<file path="config.mk">
export PLATFORM = asap7
export DESIGN_NAME = iir_inverse_flat
export DESIGN_NICKNAME = d
export VERILOG_FILES = /design/src/rtl/iir_inverse_pkg.sv /design/src/rtl/iir_inverse_if.sv /design/src/rtl/iir_mac_unit.sv /design/src/rtl/iir_inverse.sv /design/src/flat_wrapper.sv
export SDC_FILE = /design/constraint.sdc
export NUM_CORES = 1
export LEC_CHECK = 0
export ABC_AREA = 1
export BUFFER_PORTS_ARGS = -buffer_cell BUFx2_ASAP7_75t_R
export CAP_MARGIN = 20
export CORE_MARGIN = 1
export CORE_UTILIZATION = 64
export CORNER = TC
export DETAILED_ROUTE_END_ITERATION = 8
export GPL_TIMING_DRIVEN = 0
export PLACE_DENSITY = 0.94
export SYNTH_ARGS = -nofsm -noshare
export SYNTH_HDL_FRONTEND = slang
export SYNTH_HIERARCHICAL = 1
export SYNTH_MINIMUM_KEEP_SIZE = 0
export SYNTH_SLANG_ARGS = --single-unit
</file>
<file path="constraint.sdc">
# times in ps, capacitances in fF
create_clock -name clk -period 1175 [get_ports clk]
set_input_delay 58.75 -clock clk [delete_from_list [all_inputs] [get_ports clk]]
set_output_delay 58.75 -clock clk [all_outputs]
set_load 2 [all_outputs]
</file>
<file path="src/rtl/iir_inverse_pkg.sv">
// Shared types, default parameter values and width helpers for iir_inverse.
package iir_inverse_pkg;

  typedef enum logic [1:0] {
    IDLE = 2'd0,
    MAC  = 2'd1,
    OUT  = 2'd2
  } state_e;

  localparam int N_DEF    = 4;
  localparam int CW_DEF   = 16;
  localparam int XW_DEF   = 32;
  localparam int YW_DEF   = 12;
  localparam int FRAC_DEF = 6;

  // Accumulator wide enough that x<<<FRAC minus N products never overflows.
  function automatic int acc_width(input int xw, input int cw, input int n);
    return xw + cw + $clog2(n) + 1;
  endfunction

  // Coefficient address width; at least one bit even for a single tap.
  function automatic int addr_width(input int n);
    return (n > 1) ? $clog2(n) : 1;
  endfunction

endpackage

</file>
<file path="src/rtl/iir_inverse_if.sv">
// Sample, result and coefficient-write signals of iir_inverse.
interface iir_inverse_if
  import iir_inverse_pkg::*;
#(
  parameter int N  = N_DEF,
  parameter int CW = CW_DEF,
  parameter int XW = XW_DEF,
  parameter int YW = YW_DEF
);
  localparam int ADW = addr_width(N);

  logic                  in_valid;
  logic                  in_ready;
  logic signed [XW-1:0]  x;
  logic                  out_valid;
  logic                  out_ready;
  logic signed [YW-1:0]  y;
  logic                  coef_we;
  logic [ADW-1:0]        coef_addr;
  logic signed [CW-1:0]  coef_data;
  logic                  busy;

  modport master (
    output in_valid, x, out_ready, coef_we, coef_addr, coef_data,
    input  in_ready, out_valid, y, busy
  );

  modport slave (
    input  in_valid, x, out_ready, coef_we, coef_addr, coef_data,
    output in_ready, out_valid, y, busy
  );

endinterface

</file>
<file path="src/rtl/iir_mac_unit.sv">
// Signed multiply-subtract with a registered accumulator.
module iir_mac_unit
  import iir_inverse_pkg::*;
#(
  parameter int CW = CW_DEF,
  parameter int YW = YW_DEF,
  parameter int AW = acc_width(XW_DEF, CW_DEF, N_DEF)
)(
  input  logic                 clk,
  input  logic                 nreset,
  input  logic                 load,
  input  logic                 sub_en,
  input  logic signed [AW-1:0] load_val,
  input  logic signed [CW-1:0] coef,
  input  logic signed [YW-1:0] sample,
  output logic signed [AW-1:0] acc
);

  logic signed [CW+YW-1:0] prod;
  logic signed [AW-1:0]    acc_q, acc_d;

  assign prod = (CW+YW)'(coef) * (CW+YW)'(sample);
  assign acc  = acc_q;

  // Next accumulator: load a fresh sample or subtract one product.
  always_comb begin
    acc_d = acc_q;
    if (load) begin
      acc_d = load_val;
    end else if (sub_en) begin
      acc_d = acc_q - AW'(prod);
    end
  end

  // Accumulator register.
  always_ff @(posedge clk or negedge nreset) begin
    if (!nreset) begin
      acc_q <= '0;
    end else begin
      acc_q <= acc_d;
    end
  end

endmodule

</file>
<file path="src/rtl/iir_inverse.sv">
// Inverse IIR: y[n] = (x[n]*2^FRAC - sum a[k]*y[n-k]) >>> FRAC, one tap per cycle.
// Optional macro IIR_INVERSE_SAT_EN: clamp the narrowed output instead of wrapping.
module iir_inverse
  import iir_inverse_pkg::*;
#(
  parameter int N    = N_DEF,
  parameter int CW   = CW_DEF,
  parameter int XW   = XW_DEF,
  parameter int YW   = YW_DEF,
  parameter int FRAC = FRAC_DEF
)(
  input logic         clk,
  input logic         nreset,
  iir_inverse_if.slave bus
);

  localparam int AW  = acc_width(XW, CW, N);
  localparam int ADW = addr_width(N);
  localparam int KW  = $clog2(N + 1);

  state_e               state_q, state_d;
  logic [KW-1:0]        k_q, k_d;
  logic signed [YW-1:0] y_q, y_d;
  logic                 out_valid_q, out_valid_d;
  logic signed [YW-1:0] hist_q [N];
  logic signed [YW-1:0] hist_d [N];
  logic signed [CW-1:0] coef_q [N];
  logic signed [CW-1:0] coef_d [N];

  logic                 mac_load, mac_sub;
  logic signed [AW-1:0] x_ext, acc;
  logic signed [CW-1:0] coef_sel;
  logic signed [YW-1:0] hist_sel;

`ifdef IIR_INVERSE_SAT_EN
  localparam logic signed [AW-1:0] Y_MAX = AW'((2 ** (YW - 1)) - 1);
  localparam logic signed [AW-1:0] Y_MIN = AW'(-(2 ** (YW - 1)));
`endif

  // Floor-shift the accumulator and narrow it to the output width.
  function automatic logic signed [YW-1:0] narrow(input logic signed [AW-1:0] v);
    logic signed [AW-1:0] s;
    s = v >>> FRAC;
`ifdef IIR_INVERSE_SAT_EN
    if (s > Y_MAX) begin
      s = Y_MAX;
    end else if (s < Y_MIN) begin
      s = Y_MIN;
    end
`else
`endif
    return $signed(s[YW-1:0]);
  endfunction

  assign x_ext         = AW'(bus.x) <<< FRAC;
  assign bus.in_ready  = (state_q == IDLE);
  assign bus.busy      = (state_q != IDLE);
  assign bus.out_valid = out_valid_q;
  assign bus.y         = y_q;

  // Select coefficient a[k+1] and history y[n-k-1] for the current MAC step.
  always_comb begin
    coef_sel = '0;
    hist_sel = '0;
    for (int unsigned i = 0; i < N; i++) begin
      if (k_q == KW'(i)) begin
        coef_sel = coef_q[i];
        hist_sel = hist_q[i];
      end
    end
  end

  iir_mac_unit #(
    .CW (CW),
    .YW (YW),
    .AW (AW)
  ) u_mac (
    .clk      (clk),
    .nreset   (nreset),
    .load     (mac_load),
    .sub_en   (mac_sub),
    .load_val (x_ext),
    .coef     (coef_sel),
    .sample   (hist_sel),
    .acc      (acc)
  );

  // Control: accept in IDLE, N subtract steps plus one narrowing step in MAC,
  // hold the result in OUT until consumed, then shift the history.
  always_comb begin
    state_d     = state_q;
    k_d         = k_q;
    y_d         = y_q;
    out_valid_d = out_valid_q;
    hist_d      = hist_q;
    coef_d      = coef_q;
    mac_load    = 1'b0;
    mac_sub     = 1'b0;
    case (state_q)
      IDLE: begin
        if (bus.coef_we) begin
          for (int unsigned i = 0; i < N; i++) begin
            if (bus.coef_addr == ADW'(i)) begin
              coef_d[i] = bus.coef_data;
            end
          end
        end
        if (bus.in_valid) begin
          mac_load = 1'b1;
          k_d      = '0;
          state_d  = MAC;
        end
      end
      MAC: begin
        if (k_q == KW'(N)) begin
          y_d         = narrow(acc);
          out_valid_d = 1'b1;
          state_d     = OUT;
        end else begin
          mac_sub = 1'b1;
          k_d     = k_q + KW'(1);
        end
      end
      OUT: begin
        if (bus.out_ready) begin
          hist_d[0] = y_q;
          for (int unsigned i = 1; i < N; i++) begin
            hist_d[i] = hist_q[i-1];
          end
          out_valid_d = 1'b0;
          state_d     = IDLE;
        end
      end
      default: state_d = IDLE;
    endcase
  end

  // State, result, history and coefficient registers.
  always_ff @(posedge clk or negedge nreset) begin
    if (!nreset) begin
      state_q     <= IDLE;
      k_q         <= '0;
      y_q         <= '0;
      out_valid_q <= 1'b0;
      hist_q      <= '{default: '0};
      coef_q      <= '{default: '0};
    end else begin
      state_q     <= state_d;
      k_q         <= k_d;
      y_q         <= y_d;
      out_valid_q <= out_valid_d;
      hist_q      <= hist_d;
      coef_q      <= coef_d;
    end
  end

endmodule

</file>
<file path="src/flat_wrapper.sv">
// flat-port wrapper written by rule: the top's interface ports become plain ports
module iir_inverse_flat import iir_inverse_pkg::*;
#(
  parameter int N    = N_DEF,
  parameter int CW   = CW_DEF,
  parameter int XW   = XW_DEF,
  parameter int YW   = YW_DEF,
  parameter int FRAC = FRAC_DEF
)
  (clk, nreset, bus_in_valid, bus_x, bus_out_ready, bus_coef_we, bus_coef_addr, bus_coef_data, bus_in_ready, bus_out_valid, bus_y, bus_busy);
  iir_inverse_if #(.N(N), .CW(CW), .XW(XW), .YW(YW)) bus_i ();
  input logic clk;
  input logic nreset;
  input wire logic [$bits(bus_i.in_valid)-1:0] bus_in_valid;
  input wire logic [$bits(bus_i.x)-1:0] bus_x;
  input wire logic [$bits(bus_i.out_ready)-1:0] bus_out_ready;
  input wire logic [$bits(bus_i.coef_we)-1:0] bus_coef_we;
  input wire logic [$bits(bus_i.coef_addr)-1:0] bus_coef_addr;
  input wire logic [$bits(bus_i.coef_data)-1:0] bus_coef_data;
  output wire logic [$bits(bus_i.in_ready)-1:0] bus_in_ready;
  output wire logic [$bits(bus_i.out_valid)-1:0] bus_out_valid;
  output wire logic [$bits(bus_i.y)-1:0] bus_y;
  output wire logic [$bits(bus_i.busy)-1:0] bus_busy;
  assign bus_i.in_valid = bus_in_valid;
  assign bus_i.x = bus_x;
  assign bus_i.out_ready = bus_out_ready;
  assign bus_i.coef_we = bus_coef_we;
  assign bus_i.coef_addr = bus_coef_addr;
  assign bus_i.coef_data = bus_coef_data;
  assign bus_in_ready = bus_i.in_ready;
  assign bus_out_valid = bus_i.out_valid;
  assign bus_y = bus_i.y;
  assign bus_busy = bus_i.busy;
  iir_inverse #(.N(N), .CW(CW), .XW(XW), .YW(YW), .FRAC(FRAC)) u_core (.clk(clk), .nreset(nreset), .bus(bus_i));
endmodule
</file>
; After elaboration in Yosys (flattened, before gate mapping)
; Index checks and enable logic that the tools add are counted.
[word_totals]
reg_bits = 181
inputBits = 55
output_inout_bits = 15
elab_cells = 69
[classes]
addsub = 2
multipliers = 1
eq_ne = 13
muxes = 24
reduce_logical = 16
[op_table]
columns = cell, n
row1 = $mux W51, 2
row2 = $mux W16, 4
row3 = $sub A51 B28 Y51, 1
row4 = $mux W12, 4
row5 = $mul A16 B12 Y28, 1
row6 = $reduce_and A3 Y1, 7
row7 = $reduce_bool A2 Y1, 4
row8 = $eq A2 B2 Y1 const B, 3
row9 = $eq A3 B2 Y1 const B, 2
row10 = $mux W1, 6
row11 = $mux W2, 3
row12 = $mux W3, 2
row13 = $ne A2 B2 Y1 const B, 3
row14 = $pmux W2 S3, 1
row15 = $pmux W3 S2, 1
row16 = $eq A2 B1 Y1 const B, 2
row17 = $logic_not A2 Y1, 2
row18 = $reduce_and A2 Y1, 2
row19 = $add A3 B1 Y3 const B, 1
row20 = $eq A3 B1 Y1 const B, 1
row21 = $eq A3 B3 Y1 const B, 1
row22 = $logic_not A3 Y1, 1
row23 = $ne A2 B1 Y1 const B, 1
row24 = $pmux W1 S2, 1

; Depth between registers and ports, before layout
; Gate-level depths: netlist of run 1.
[logic_depth]
depth_word = 9
ltp_mapped = 29
depth_no_buf = 24

; Hierarchy
; Netlist of run 1, hierarchy kept.
[by_module_without_submodules]
columns = mod, n_inst, cells_each, area_each_um2, seq_area_each_um2
row1 = iir_mac_unit, 1, 1718, 188.680, 19.333
row2 = iir_inverse, 1, 874, 119.002, 49.280

; Worst setup path after synthesis of run 1
; OpenSTA, ideal clock, no wires.
[synth_timing]
kind = reg2reg
from = reg u_core.k_q[0]
to = reg u_core.u_mac.acc_q[50], in the netlist u_core/u_mac/acc[50]
setup_ps = 23.3
arrival_ps = 1007.0
t_required_ps = 1151.7
slack_ps = 144.7
stages_incl_launch_ff = 30
path_buffers = 2
period_less_slack_ps = 1030.3
cell_sequence = DFFASRHQNx1 -> NOR2x1 -> NAND2x1 -> BUFx2 -> NOR2x1 -> NOR2x1 -> NAND2x1 -> BUFx2 -> AND2x2 -> FAx1 -> INVx2 -> FAx1 -> FAx1 -> INVx1 -> FAx1 -> INVx1 -> FAx1 -> INVx1 -> FAx1 -> XOR2x2 -> AND2x2 -> AND2x2 -> AND2x2 -> INVx1 -> NOR3x1 -> NAND2x1 -> NAND2x1 -> AOI21x1 -> AND2x2 -> OAI21x1
[synth_via]
elab_chain_len = 9
elab_cells_between_ends = 20
classes_between = add/sub (1) / mul (1) / eq/ne (4) / mux (12) / reduce/logical (2)
[synth_lines]
columns = element, line
row1 = start: declaration, iir_inverse.sv:22  ; logic [KW-1:0] k_q, k_d;
row2 = start signal: assignment, iir_inverse.sv:149  ; k_q <= k_d;
row3 = $logic_not A3 Y1, iir_inverse.sv:66  ; if (k_q == KW'(i)) begin
row4 = $mux W16 (3 in a row), iir_inverse.sv:66
row5 = $mux W16 *, iir_inverse.sv:66
row6 = net u_core.coef_sel[15], iir_inverse.sv:32  ; logic signed [CW-1:0] coef_sel;
row7 = $mul A16 B12 Y28 *, iir_mac_unit.sv:22  ; assign prod = (CW+YW)'(coef) * (CW+YW)'(sample);
row8 = $sub A51 B28 Y51 *, iir_mac_unit.sv:31  ; acc_d = acc_q - AW'(prod);
row9 = $mux W51 *, iir_mac_unit.sv:30  ; end else if (sub_en) begin
row10 = $mux W51 *, iir_mac_unit.sv:28  ; if (load) begin
row11 = end signal: assignment, iir_mac_unit.sv:38  ; acc_q <= '0;
row12 = end signal: assignment, iir_mac_unit.sv:40  ; acc_q <= acc_d;
row13 = end: declaration, iir_mac_unit.sv:20  ; logic signed [AW-1:0] acc_q, acc_d;
; Mark *: on every way through the listed nets, which the timed path passes. The rest lies on a longest branch. The select of a mux whose other input is x is not followed.
; A chain may end at the register's enable or synchronous reset.

; Final worst setup path of run 1
[layout_timing]
from = reg u_core.k_q[1]
to = reg u_core.u_mac.acc_q[15], in the netlist u_core/u_mac/acc[15]
[layout_via]
elab_chain_len = 9
elab_cells_between_ends = 20
classes_between = add/sub (1) / mul (1) / eq/ne (4) / mux (12) / reduce/logical (2)
[layout_lines]
columns = element, line
row1 = $logic_not A3 Y1, iir_inverse.sv:66
row2 = $mux W12 (3 in a row), iir_inverse.sv:66
row3 = $mux W12 *, iir_inverse.sv:66
row4 = net u_core.hist_sel[2], iir_inverse.sv:33  ; logic signed [YW-1:0] hist_sel;
row5 = $mul A16 B12 Y28 *, iir_mac_unit.sv:22
row6 = $sub A51 B28 Y51 *, iir_mac_unit.sv:31
row7 = $mux W51 *, iir_mac_unit.sv:30
row8 = $mux W51 *, iir_mac_unit.sv:28
; Marks and branches as above.

==> results of run 1 <==
## state kept, by name, indices dropped and copies added (netlist names)
name / flops
u_core/hist_q: 48
u_core/k_q: 3
u_core/bus.out_valid: 1
u_core/state_q: 2
u_core/coef_q: 64
u_core/bus.y: 12
u_core/u_mac/acc: 18
## repair_timing
item | in CTS | in global routing
hold buffers | 4 | 0
endpoints found under the hold margin | 31 | 0
setup endpoints to repair | 0 | 0
## routing by layer
metal	GRT usage (%)	routed length, um	vias to the layer above
M4	3.16	583	99
M5	2.64	93	0
M2	29.0	1190	7844
M3	30.6	2320	1251
M1	-	-	5042
M7	0	0	-
M6	0	0	0
## cell type report
type	instances	area, um^2
plain buffers	119	11.1
clock buffers	23	4.27
clock inverters	9	0.831
fillers	1321	88.3
inverters	353	15.5
multi-input cells	1038	121
flip-flops and latches	148	56.1
well taps	130	3.79
tie cells	154	6.74
repair buffers	56	4.97
## through the flow
stage / cells / util (%) / cell area (um^2) / setup slack (ps) / hold WS (ps)
floorplan: 1812 / - / 211 / 315 / 37.6
global placement: 1991 / 69.7 / 218 / 251 / 65.6
detailed placement: 1994 / 70.0 / 219 / 231 / 66.2
CTS: 2030 / 71.8 / 224 / 221 / 0.682
global route: 2030 / 71.8 / 224 / 179 / 1.10
finish: 2030 / 71.8 / 224 / 221 / 4.98
## final timing paths
path,from,end,slack (ps),depth (start not counted)
worst min-delay path,bus_coef_data[12],u_core/coef_q[28],5,3
worst max-delay path,u_core/k_q[1],u_core/u_mac/acc[15],221,26
worst max register to register,u_core/k_q[1],u_core/u_mac/acc[15],221,26
max in group asynchronous,nreset,u_core/hist_q[33],1100,4
worst min register to register,u_core/coef_q[30],u_core/coef_q[30],66,3
min in group asynchronous,nreset,u_core/coef_q[6],6,3
## worst min-delay path, cell delays in order
cell and delay [ps]:
BUFx2 22, NAND3x1 19, NAND2x1 9
==> results.md, run 1 <==
- Status: completed
- Worst path slowest cell: FAx1
- Initial DRT Pass Iterations: 4
- Cts repair resizes: 0
- Least-Margin Pin Slew: 129 ps
- Final wirelength: 4190 um
- CP Buf/Inv Count: 10
- Critical path capture point type: flop
- Die W: 19.9 um
- CTS Buf Count: 17
- First-pass GRT wire length: 6750 um
- Core ar.: 313 um^2
- Post-CTS Setup Bufs: 0
- # diodes: 0
- Commonest non-fill, non-tap cell in the layout: INVx1
- Drt drc: 0
- Rows: 65
- Worst slew margin: 59.6%
- Total grt overflow: 0
- H-tree depth: 4
- DPL Wire Length: 3370 um
- Die Ht: 19.9 um
- Fin crit period: 954 ps
- CTS tree: built
- Largest net degree at the start of global routing: 53
- IO buf count: 49
- Share of post-route cells with drive strength above 1: 19.6%
- GPL Wtd Cong: 0.628
- Final antenna-violating net count: 0
- Setup TNS: 0 ps
- Crit share post-route: 81.2%
- Max cap viols: 0
- Hold Path Class: input port to flop
- Critical path class: flop to flop
- Total die area: 394 um^2
- Root buffer cell: BUFx4
- Max incr delay on CP: 77 ps
- Latest clock arrival within the worst-skew pair: 90 ps
- Final setup violation count: 0
- WP data required: 1241 ps
- Final Hold Vio Count: 0
- CTS Sinks: 148
- Crit-path leading delay family: adder cells
- NumNets Final: 2,061
- Slew Limit Fails: 0
- CP Max Fanout: 10
- Synthesized instance count: 1,661
- CP Launch Type: flop
- CTS clock-pin slew for the worst setup and hold paths: 17 ps
- Mean post-synth cell area: 0.123 um^2
- Area growth syn-to-layout: 10.0%
- YS warnings: 34
- Num ports: 70
- Critical Path Most Common Cell: FAx1
- Initial Utilization: 65.2%
- Area of the mapped netlist: 204 um^2
- Peak Freq: 1050 MHz
- Initial DRC count: 303
- Most frequent cells in the layout: 350 x INVx1, 232 x NAND2x1, 162 x NOR2x1, 148 x DFFASRHQNx1, 148 x TIEHIx1
- Vias in the first global route: 13,700
- Worst EP arrival: 1021 ps
- Worst Skew: 8.01 ps
- Clk buf depth: 2
- Via count: 14,200
- GRT Overall Usage: 13.5%
- RSZ-0062 raised after global routing: no
- Vias per cell: 7.01
- Drt wl/cell: 2.06 um
Power of run 1 is left out: the tool's default activity adds up to more than one toggle a clock period on the data nets, which glitch-free logic cannot reach.
==> run 2, diff against run 1 <==
CORE_UTILIZATION = 58   (was 64)
PLACE_DENSITY = 0.9   (was 0.94)
clock period = 870 ps   (was 1175 ps; I/O delays follow)
==> run 2 against run 1 <==
Against the previous run: the flow now finishes with violations (setup timing); clock skew increased by 2.3 ps; clock-buffer cell count decreased by 1; via count increased by 4.1%; worst hold slack improved by 1.6 ps; final cell count increased by 5.1%; non-clock buffer count increased by 97; wire length increased by 7.3%; worst setup slack got worse by 260 ps; sequential cell count unchanged; largest cell class unchanged.
==> results.md, run 2 (same netlist as run 1, synthesis figures left out) <==
- Fin crit period: 912 ps (-42.8 ps)
- Worst path slowest cell: DFFASRHQNx1
- Failing checks: setup timing
- CTS clock-pin slew for the worst setup and hold paths: 15 ps (-2 ps)
- Final wirelength: 4490 um (+7.3%)
- Die Ht: 20.8 um (+4.5%)
- Vias in the first global route: 13,900 (+1.6%)
- Multi-input logic area: 123 um^2 (+1.2%)
- Reg2Reg Depth: 29 (+12%)
- Total grt overflow: 0 (unchanged)
- First-pass GRT wire length: 6960 um (+3.2%)
- Hold Path Class: input port to flop
- Final antenna-violating net count: 0 (unchanged)
- Max cap viols: 0 (unchanged)
- Worst Hold Launch: bus_coef_addr[0]
- CTS Sinks: 148 (unchanged)
- Critical path class: flop to flop
- Status: complete, but fails checks
- Area growth syn-to-layout: 15.9%
- Fill cells: 1,381 (+4.5%)
- Initial Utilization: 58.6% (-6.6 points)
- Slew Limit Fails: 0 (unchanged)
- Crit share post-route: 105% (+24 points)
- Commonest non-fill, non-tap cell in the layout: INVx1
- Root buffer cell: BUFx4
- Clk buf depth: 2 (unchanged)
- Via count: 14,800 (+4.1%)
- Share of post-route cells with drive strength above 1: 24.5% (+4.9 points)
- NumNets Final: 2,158 (+4.7%)
- Largest net degree at the start of global routing: 60 (+13%)
- Final Hold Vio Count: 0 (unchanged)
- GRT Overall Usage: 12.6% (-0.89 points)
- Max reg flops: 64 (unchanged)
- RSZ-0062 raised after global routing: yes
- CTS Buf Count: 17 (unchanged)
- CTS tree: built
- Least-Margin Pin Slew: 141 ps (+11.5 ps)
- Reg2reg start: u_core/k_q[0]
- Most frequent cells in the layout: 349 x INVx1, 216 x NAND2x1, 157 x NOR2x1, 148 x DFFASRHQNx1, 148 x TIEHIx1
- Largest Register: u_core/coef_q
- Max incr delay on CP: 80 ps (+3 ps)
- Initial DRT Pass Iterations: 4 (unchanged)
- Reg area: 56.1 um^2 (unchanged)
- Final worst slack: -41.7 ps (-262 ps)
- Core ar.: 348 um^2 (+11%)
- # diodes: 0 (unchanged)
- Drt drc: 0 (unchanged)
- Worst EP arrival: 982 ps (-39 ps)
- CP Launch Type: flop
- Worst hold path endpoint: u_core/coef_q[63]
- H-tree depth: 4 (unchanged)
- Hold depth: 4 (+1)
- WP data required: 940 ps (-301 ps)
- Reg2reg setup slack: -42 ps (-262 ps)
- Finished Core Util: 67.9% (-3.9 points)
- IO buf count: 49 (unchanged)
- Worst slew margin: 56.0% (-3.6 points)
- Final setup violation count: 10 (+10)
- Critical Path Most Common Cell: BUFx3
- Worst Skew: 10.3 ps (+2.29 ps)
- Rows: 69 (+6.2%)
- DPL Wire Length: 3300 um (-2.1%)
- Vias per cell: 6.95 (-0.91%)
- Drt wl/cell: 2.11 um (+2.2%)
- Critical path capture point type: flop
- GPL Wtd Cong: 0.628 (about the same)
- Worst reg2reg path endpoint: u_core/u_mac/acc[16]
- CP Max Fanout: 6 (-4)
- Crit-path leading delay family: adder cells
- Initial DRC count: 359 (+18%)
- Die W: 20.8 um (+4.5%)
- Peak Freq: 1100 MHz (+4.7%)
- CP Buf/Inv Count: 9 (-1)
- Latest clock arrival within the worst-skew pair: 92 ps (+2 ps)
- Total die area: 431 um^2 (+9.3%)
- Num ports: 70 (unchanged)
[run 2: repair_timing]
| action | in CTS | in global routing |
|---|---|---|
| setup endpoints to repair | 11 | 11 |
| endpoints found under the hold margin | 188 | 0 |
| setup buffers | 50 | 20 |
| resized for setup | 95 | 20 |
| hold buffers | 35 | 0 |
| cloned | 2 | 0 |
| pin swaps | 78 | 32 |
[run 2: cell type report]
cell class                      count  share of cell area, %
Multi-Input combinational cell   1038                   51.8
Sequential cell                   148                   23.7
Inverter                          353                   6.58
Timing Repair Buffer              159                   6.04
Buffer                            113                   5.31
Tie cell                          154                   2.85
Tap cell                          138                   1.70
Clock buffer                       22                   1.68
Clock inverter                      8                  0.271
[run 2: routing by layer]
metal | wire length (um) | up-vias | GRT usage (%) | part of all wire (%)
M7 | 0 | - | 0 | 0
M6 | 0 | 0 | 0 | 0
M5 | 109 | 0 | 2.42 | 2.4
M4 | 596 | 111 | 2.87 | 13
M3 | 2480 | 1276 | 28.0 | 55
M2 | 1310 | 8198 | 27.8 | 29
M1 | - | 5237 | - | -
[run 2: worst register-to-register path: cells and delay by family, from the launching register on]
family | cells | stage delay [ps]
flip-flops | 1 | 80
AO/OA/AOI/OAI | 6 | 128
AND/OR/NAND/NOR | 7 | 142
adder cells (fa/ha/maj) | 4 | 232
buffers and inverters | 9 | 209
XOR/XNOR | 3 | 104
[run 2: how the worst max path moves through the flow]
stage / start / end / slack, ps / depth (start not counted)
finish: u_core/k_q[0] / u_core/u_mac/acc[16] / -42 / 29
CTS: u_core/k_q[0] / u_core/u_mac/acc[15] / -12 / 26
global route: u_core/k_q[0] / u_core/u_mac/acc[14] / -62 / 28
detailed placement: u_core/k_q[1] / u_core/u_mac/acc[15] / -68 / 26
global placement: u_core/k_q[1] / u_core/u_mac/acc[15] / -49 / 26
floorplan: u_core/k_q[0] / u_core/u_mac/acc[15] / 10 / 27
[run 2: per-stage QoR]
step / hold WS (ps) / instances / instance area (um^2) / setup TNS, ps / setup WS [ps]
5_1_grt: 3.48 / 2133 / 236 / -501 / -62.5
6_report: 6.53 / 2133 / 236 / -232 / -41.7
2_1_floorplan: 22.3 / 1812 / 211 / 0 / 10.0
4_1_cts: 2.79 / 2113 / 234 / -38.3 / -11.9
3_3_place_gp: 57.0 / 1999 / 218 / -310 / -48.8
3_5_place_dp: 57.7 / 2002 / 219 / -487 / -68.4
Power of run 2 is left out for the same reason.
==> run 3, diff against run 2 <==
CAP_MARGIN = 30   (was 20)
SETUP_SLACK_MARGIN = 5.0   (was unset)
==> run 3 against run 2 <==
Against the previous run: the flow still finishes with violations (setup timing); via count down 0.90%; clock skew hardly changed; utilization is 0.084 points lower; sequential cell count unchanged; maximum frequency grew 1.9%; non-clock buffer count decreased by 1; register-to-register slack improved by 17 ps; die area stayed put; final cell count about the same; global-route usage barely moved; wire length is 1.8% lower; highest routed layer unchanged.
==> results.md, run 3 (same netlist as run 1, synthesis figures left out) <==
- Initial Utilization: 58.6% (unchanged)
- GPL Wtd Cong: 0.628 (unchanged)
- CTS clock-pin slew for the worst setup and hold paths: 15 ps (about the same)
- Initial DRC count: 361 (+0.56%)
- Die W: 20.8 um (unchanged)
- Die Ht: 20.8 um (unchanged)
- Peak Freq: 1120 MHz (+1.9%)
- Fin crit period: 895 ps (-17.0 ps)
- Final Hold Vio Count: 0 (unchanged)
- Final antenna-violating net count: 0 (unchanged)
- Most frequent cells in the layout: 349 x INVx1, 218 x NAND2x1, 159 x NOR2x1, 148 x DFFASRHQNx1, 148 x TIEHIx1
- Max reg flops: 64 (unchanged)
- Slew Limit Fails: 0 (unchanged)
- Worst slack on hold paths: 5.91 ps (-0.620 ps)
- IO buf count: 49 (unchanged)
- Commonest non-fill, non-tap cell in the layout: INVx1
- Final cell count without fillers: 2,132 (-0.047%)
- Status: complete, but fails checks
- DP Cell Count: 2,002 (unchanged)
- Reg2reg start: u_core/k_q[0]
- CP Max Fanout: 6 (unchanged)
- Worst EP arrival: 977 ps (-5 ps)
- Total grt overflow: 0 (unchanged)
- Area growth syn-to-layout: 15.7%
- Hold Path Class: input port to flop
- Reg2Reg Depth: 25 (-14%)
- Crit share post-route: 103% (-2.0 points)
- WP data required: 952 ps (+12 ps)
- Drt drc: 0 (unchanged)
- Cell Area, Placed: 219 um^2 (unchanged)
- CTS Buf Count: 17 (unchanged)
- DPL Wire Length: 3300 um (unchanged)
- Initial DRT Pass Iterations: 6 (+2)
- CP Launch Type: flop
- Vias per cell: 6.89 (-0.86%)
- Reg2reg setup slack: -25 ps (+17 ps)
- Final setup violation count: 7 (-3)
- Largest net degree at the start of global routing: 60 (unchanged)
- Largest Register: u_core/coef_q
- Least-Margin Pin Slew: 137 ps (-3.40 ps)
- CTS Sinks: 148 (unchanged)
- # diodes: 0 (unchanged)
- Worst Skew: 10.3 ps (+0.0305 ps)
- Drt wl/cell: 2.07 um (-1.7%)
- Core ar.: 348 um^2 (unchanged)
- First-pass GRT wire length: 6950 um (-0.10%)
- NumNets Final: 2,157 (-0.046%)
- Critical path capture point type: flop
- Share of post-route cells with drive strength above 1: 24.3% (-0.24 points)
- Final worst slack: -24.7 ps (+17.0 ps)
- GRT Overall Usage: 12.6% (-0.016 points)
- H-tree depth: 4 (unchanged)
- Max cap viols: 0 (unchanged)
- CTS tree: built
- Setup crit start: u_core/k_q[0]
- Num ports: 70 (unchanged)
- Wl on M2: 1330 um (+1.2%)
- Clk buf depth: 2 (unchanged)
- Final wirelength: 4410 um (-1.8%)
- Critical path class: flop to flop
- Rows: 69 (unchanged)
- RSZ-0062 raised after global routing: yes
- Critical Path End: u_core/u_mac/acc[15]
- Latest clock arrival within the worst-skew pair: 93 ps (about the same)
- Total die area: 431 um^2 (unchanged)
- M4 Wirelength: 560 um (-6.0%)
- Root buffer cell: BUFx4
- Worst slew margin: 57.1% (+1.1 points)
- Vias in the first global route: 13,900 (-0.21%)
- Worst reg2reg path endpoint: u_core/u_mac/acc[15]
- Failing checks: setup timing
- Final Cell Area: 236 um^2 (-0.12%)
- Routed M3 length: 2420 um (-2.3%)
- Via count: 14,700 (-0.90%)
==> run 3: cell types whose count changed in the layout (fill, tap and decap cells not counted), sizes merged <==
cell,before,now
BUF,294,293
==> run 3: worst min path at each step <==
| stage | cells after the start | to | start |
|---|---|---|---|
| detailed placement | 1 | u_core/bus.out_valid | u_core/bus.out_valid |
| finish | 4 | u_core/coef_q[63] | bus_coef_addr[0] |
| CTS | 4 | u_core/coef_q[63] | bus_coef_addr[0] |
| floorplan | 0 | u_core/bus.out_valid | nreset |
| global placement | 1 | u_core/bus.out_valid | u_core/bus.out_valid |
| global route | 4 | u_core/u_mac/acc[13] | bus_x[7] |
==> run 3: layout make-up <==
class / instances / area [um^2]
Buffer: 114 / 12.6
Clock buffer: 22 / 3.97
Clock inverter: 8 / 0.642
Fill cell: 1399 / 112
Inverter: 353 / 15.5
Multi-Input combinational cell: 1038 / 122
Sequential cell: 148 / 56.1
Tap cell: 138 / 4.02
Tie cell: 154 / 6.74
Timing Repair Buffer: 157 / 14.1
==> run 3: worst max-delay path, stage by stage (launching register included) <==
cell and delay [ps]:
DFFASRHQNx1 80, NOR2x1 25, NAND2x1 28, BUFx6f 29, BUFx12f 21, NOR2x2 10, NOR2x1 14, NAND2x1 17
BUFx6f 26, BUFx6f 19, NAND2x2 13, FAx1 66, FAx1 91, XOR2x2 46, FAx1 43, INVx1 19
FAx1 44, INVx1 20, FAx1 63, XOR2x2 46, AO21x1 29, AO21x1 26, AOI21x1 17, OA21x2 25
XNOR2x2 34, AO221x1 28
==> run 3: metal layers <==
layer,vias up,GRT usage [%],part of all wire (%)
M3,1214,28.0,55
M7,-,0,0
M6,0,0,0
M5,0,2.45,2.4
M1,5232,-,-
M2,8156,27.9,30
M4,86,2.71,13
==> run 3: what timing repair did <==
item	CTS	global route
resized for setup	97	13
pin swaps	78	25
hold buffers	35	0
cloned	2	0
endpoints found under the setup margin	11	11
setup buffers	50	18
endpoints found under the hold margin	188	0
==> run 3: metrics by stage <==
| stage | utilization (%) | setup slack [ps] | TNS, ps |
|---|---|---|---|
| after floorplan | - | 10.0 | 0 |
| after global placement | 62.7 | -48.8 | -310 |
| after detailed placement | 63.0 | -68.4 | -487 |
| after CTS | 67.2 | -11.9 | -38.3 |
| after global routing | 67.8 | -61.2 | -407 |
| final | 67.8 | -24.7 | -117 |
Power of run 3 is left out for the same reason.
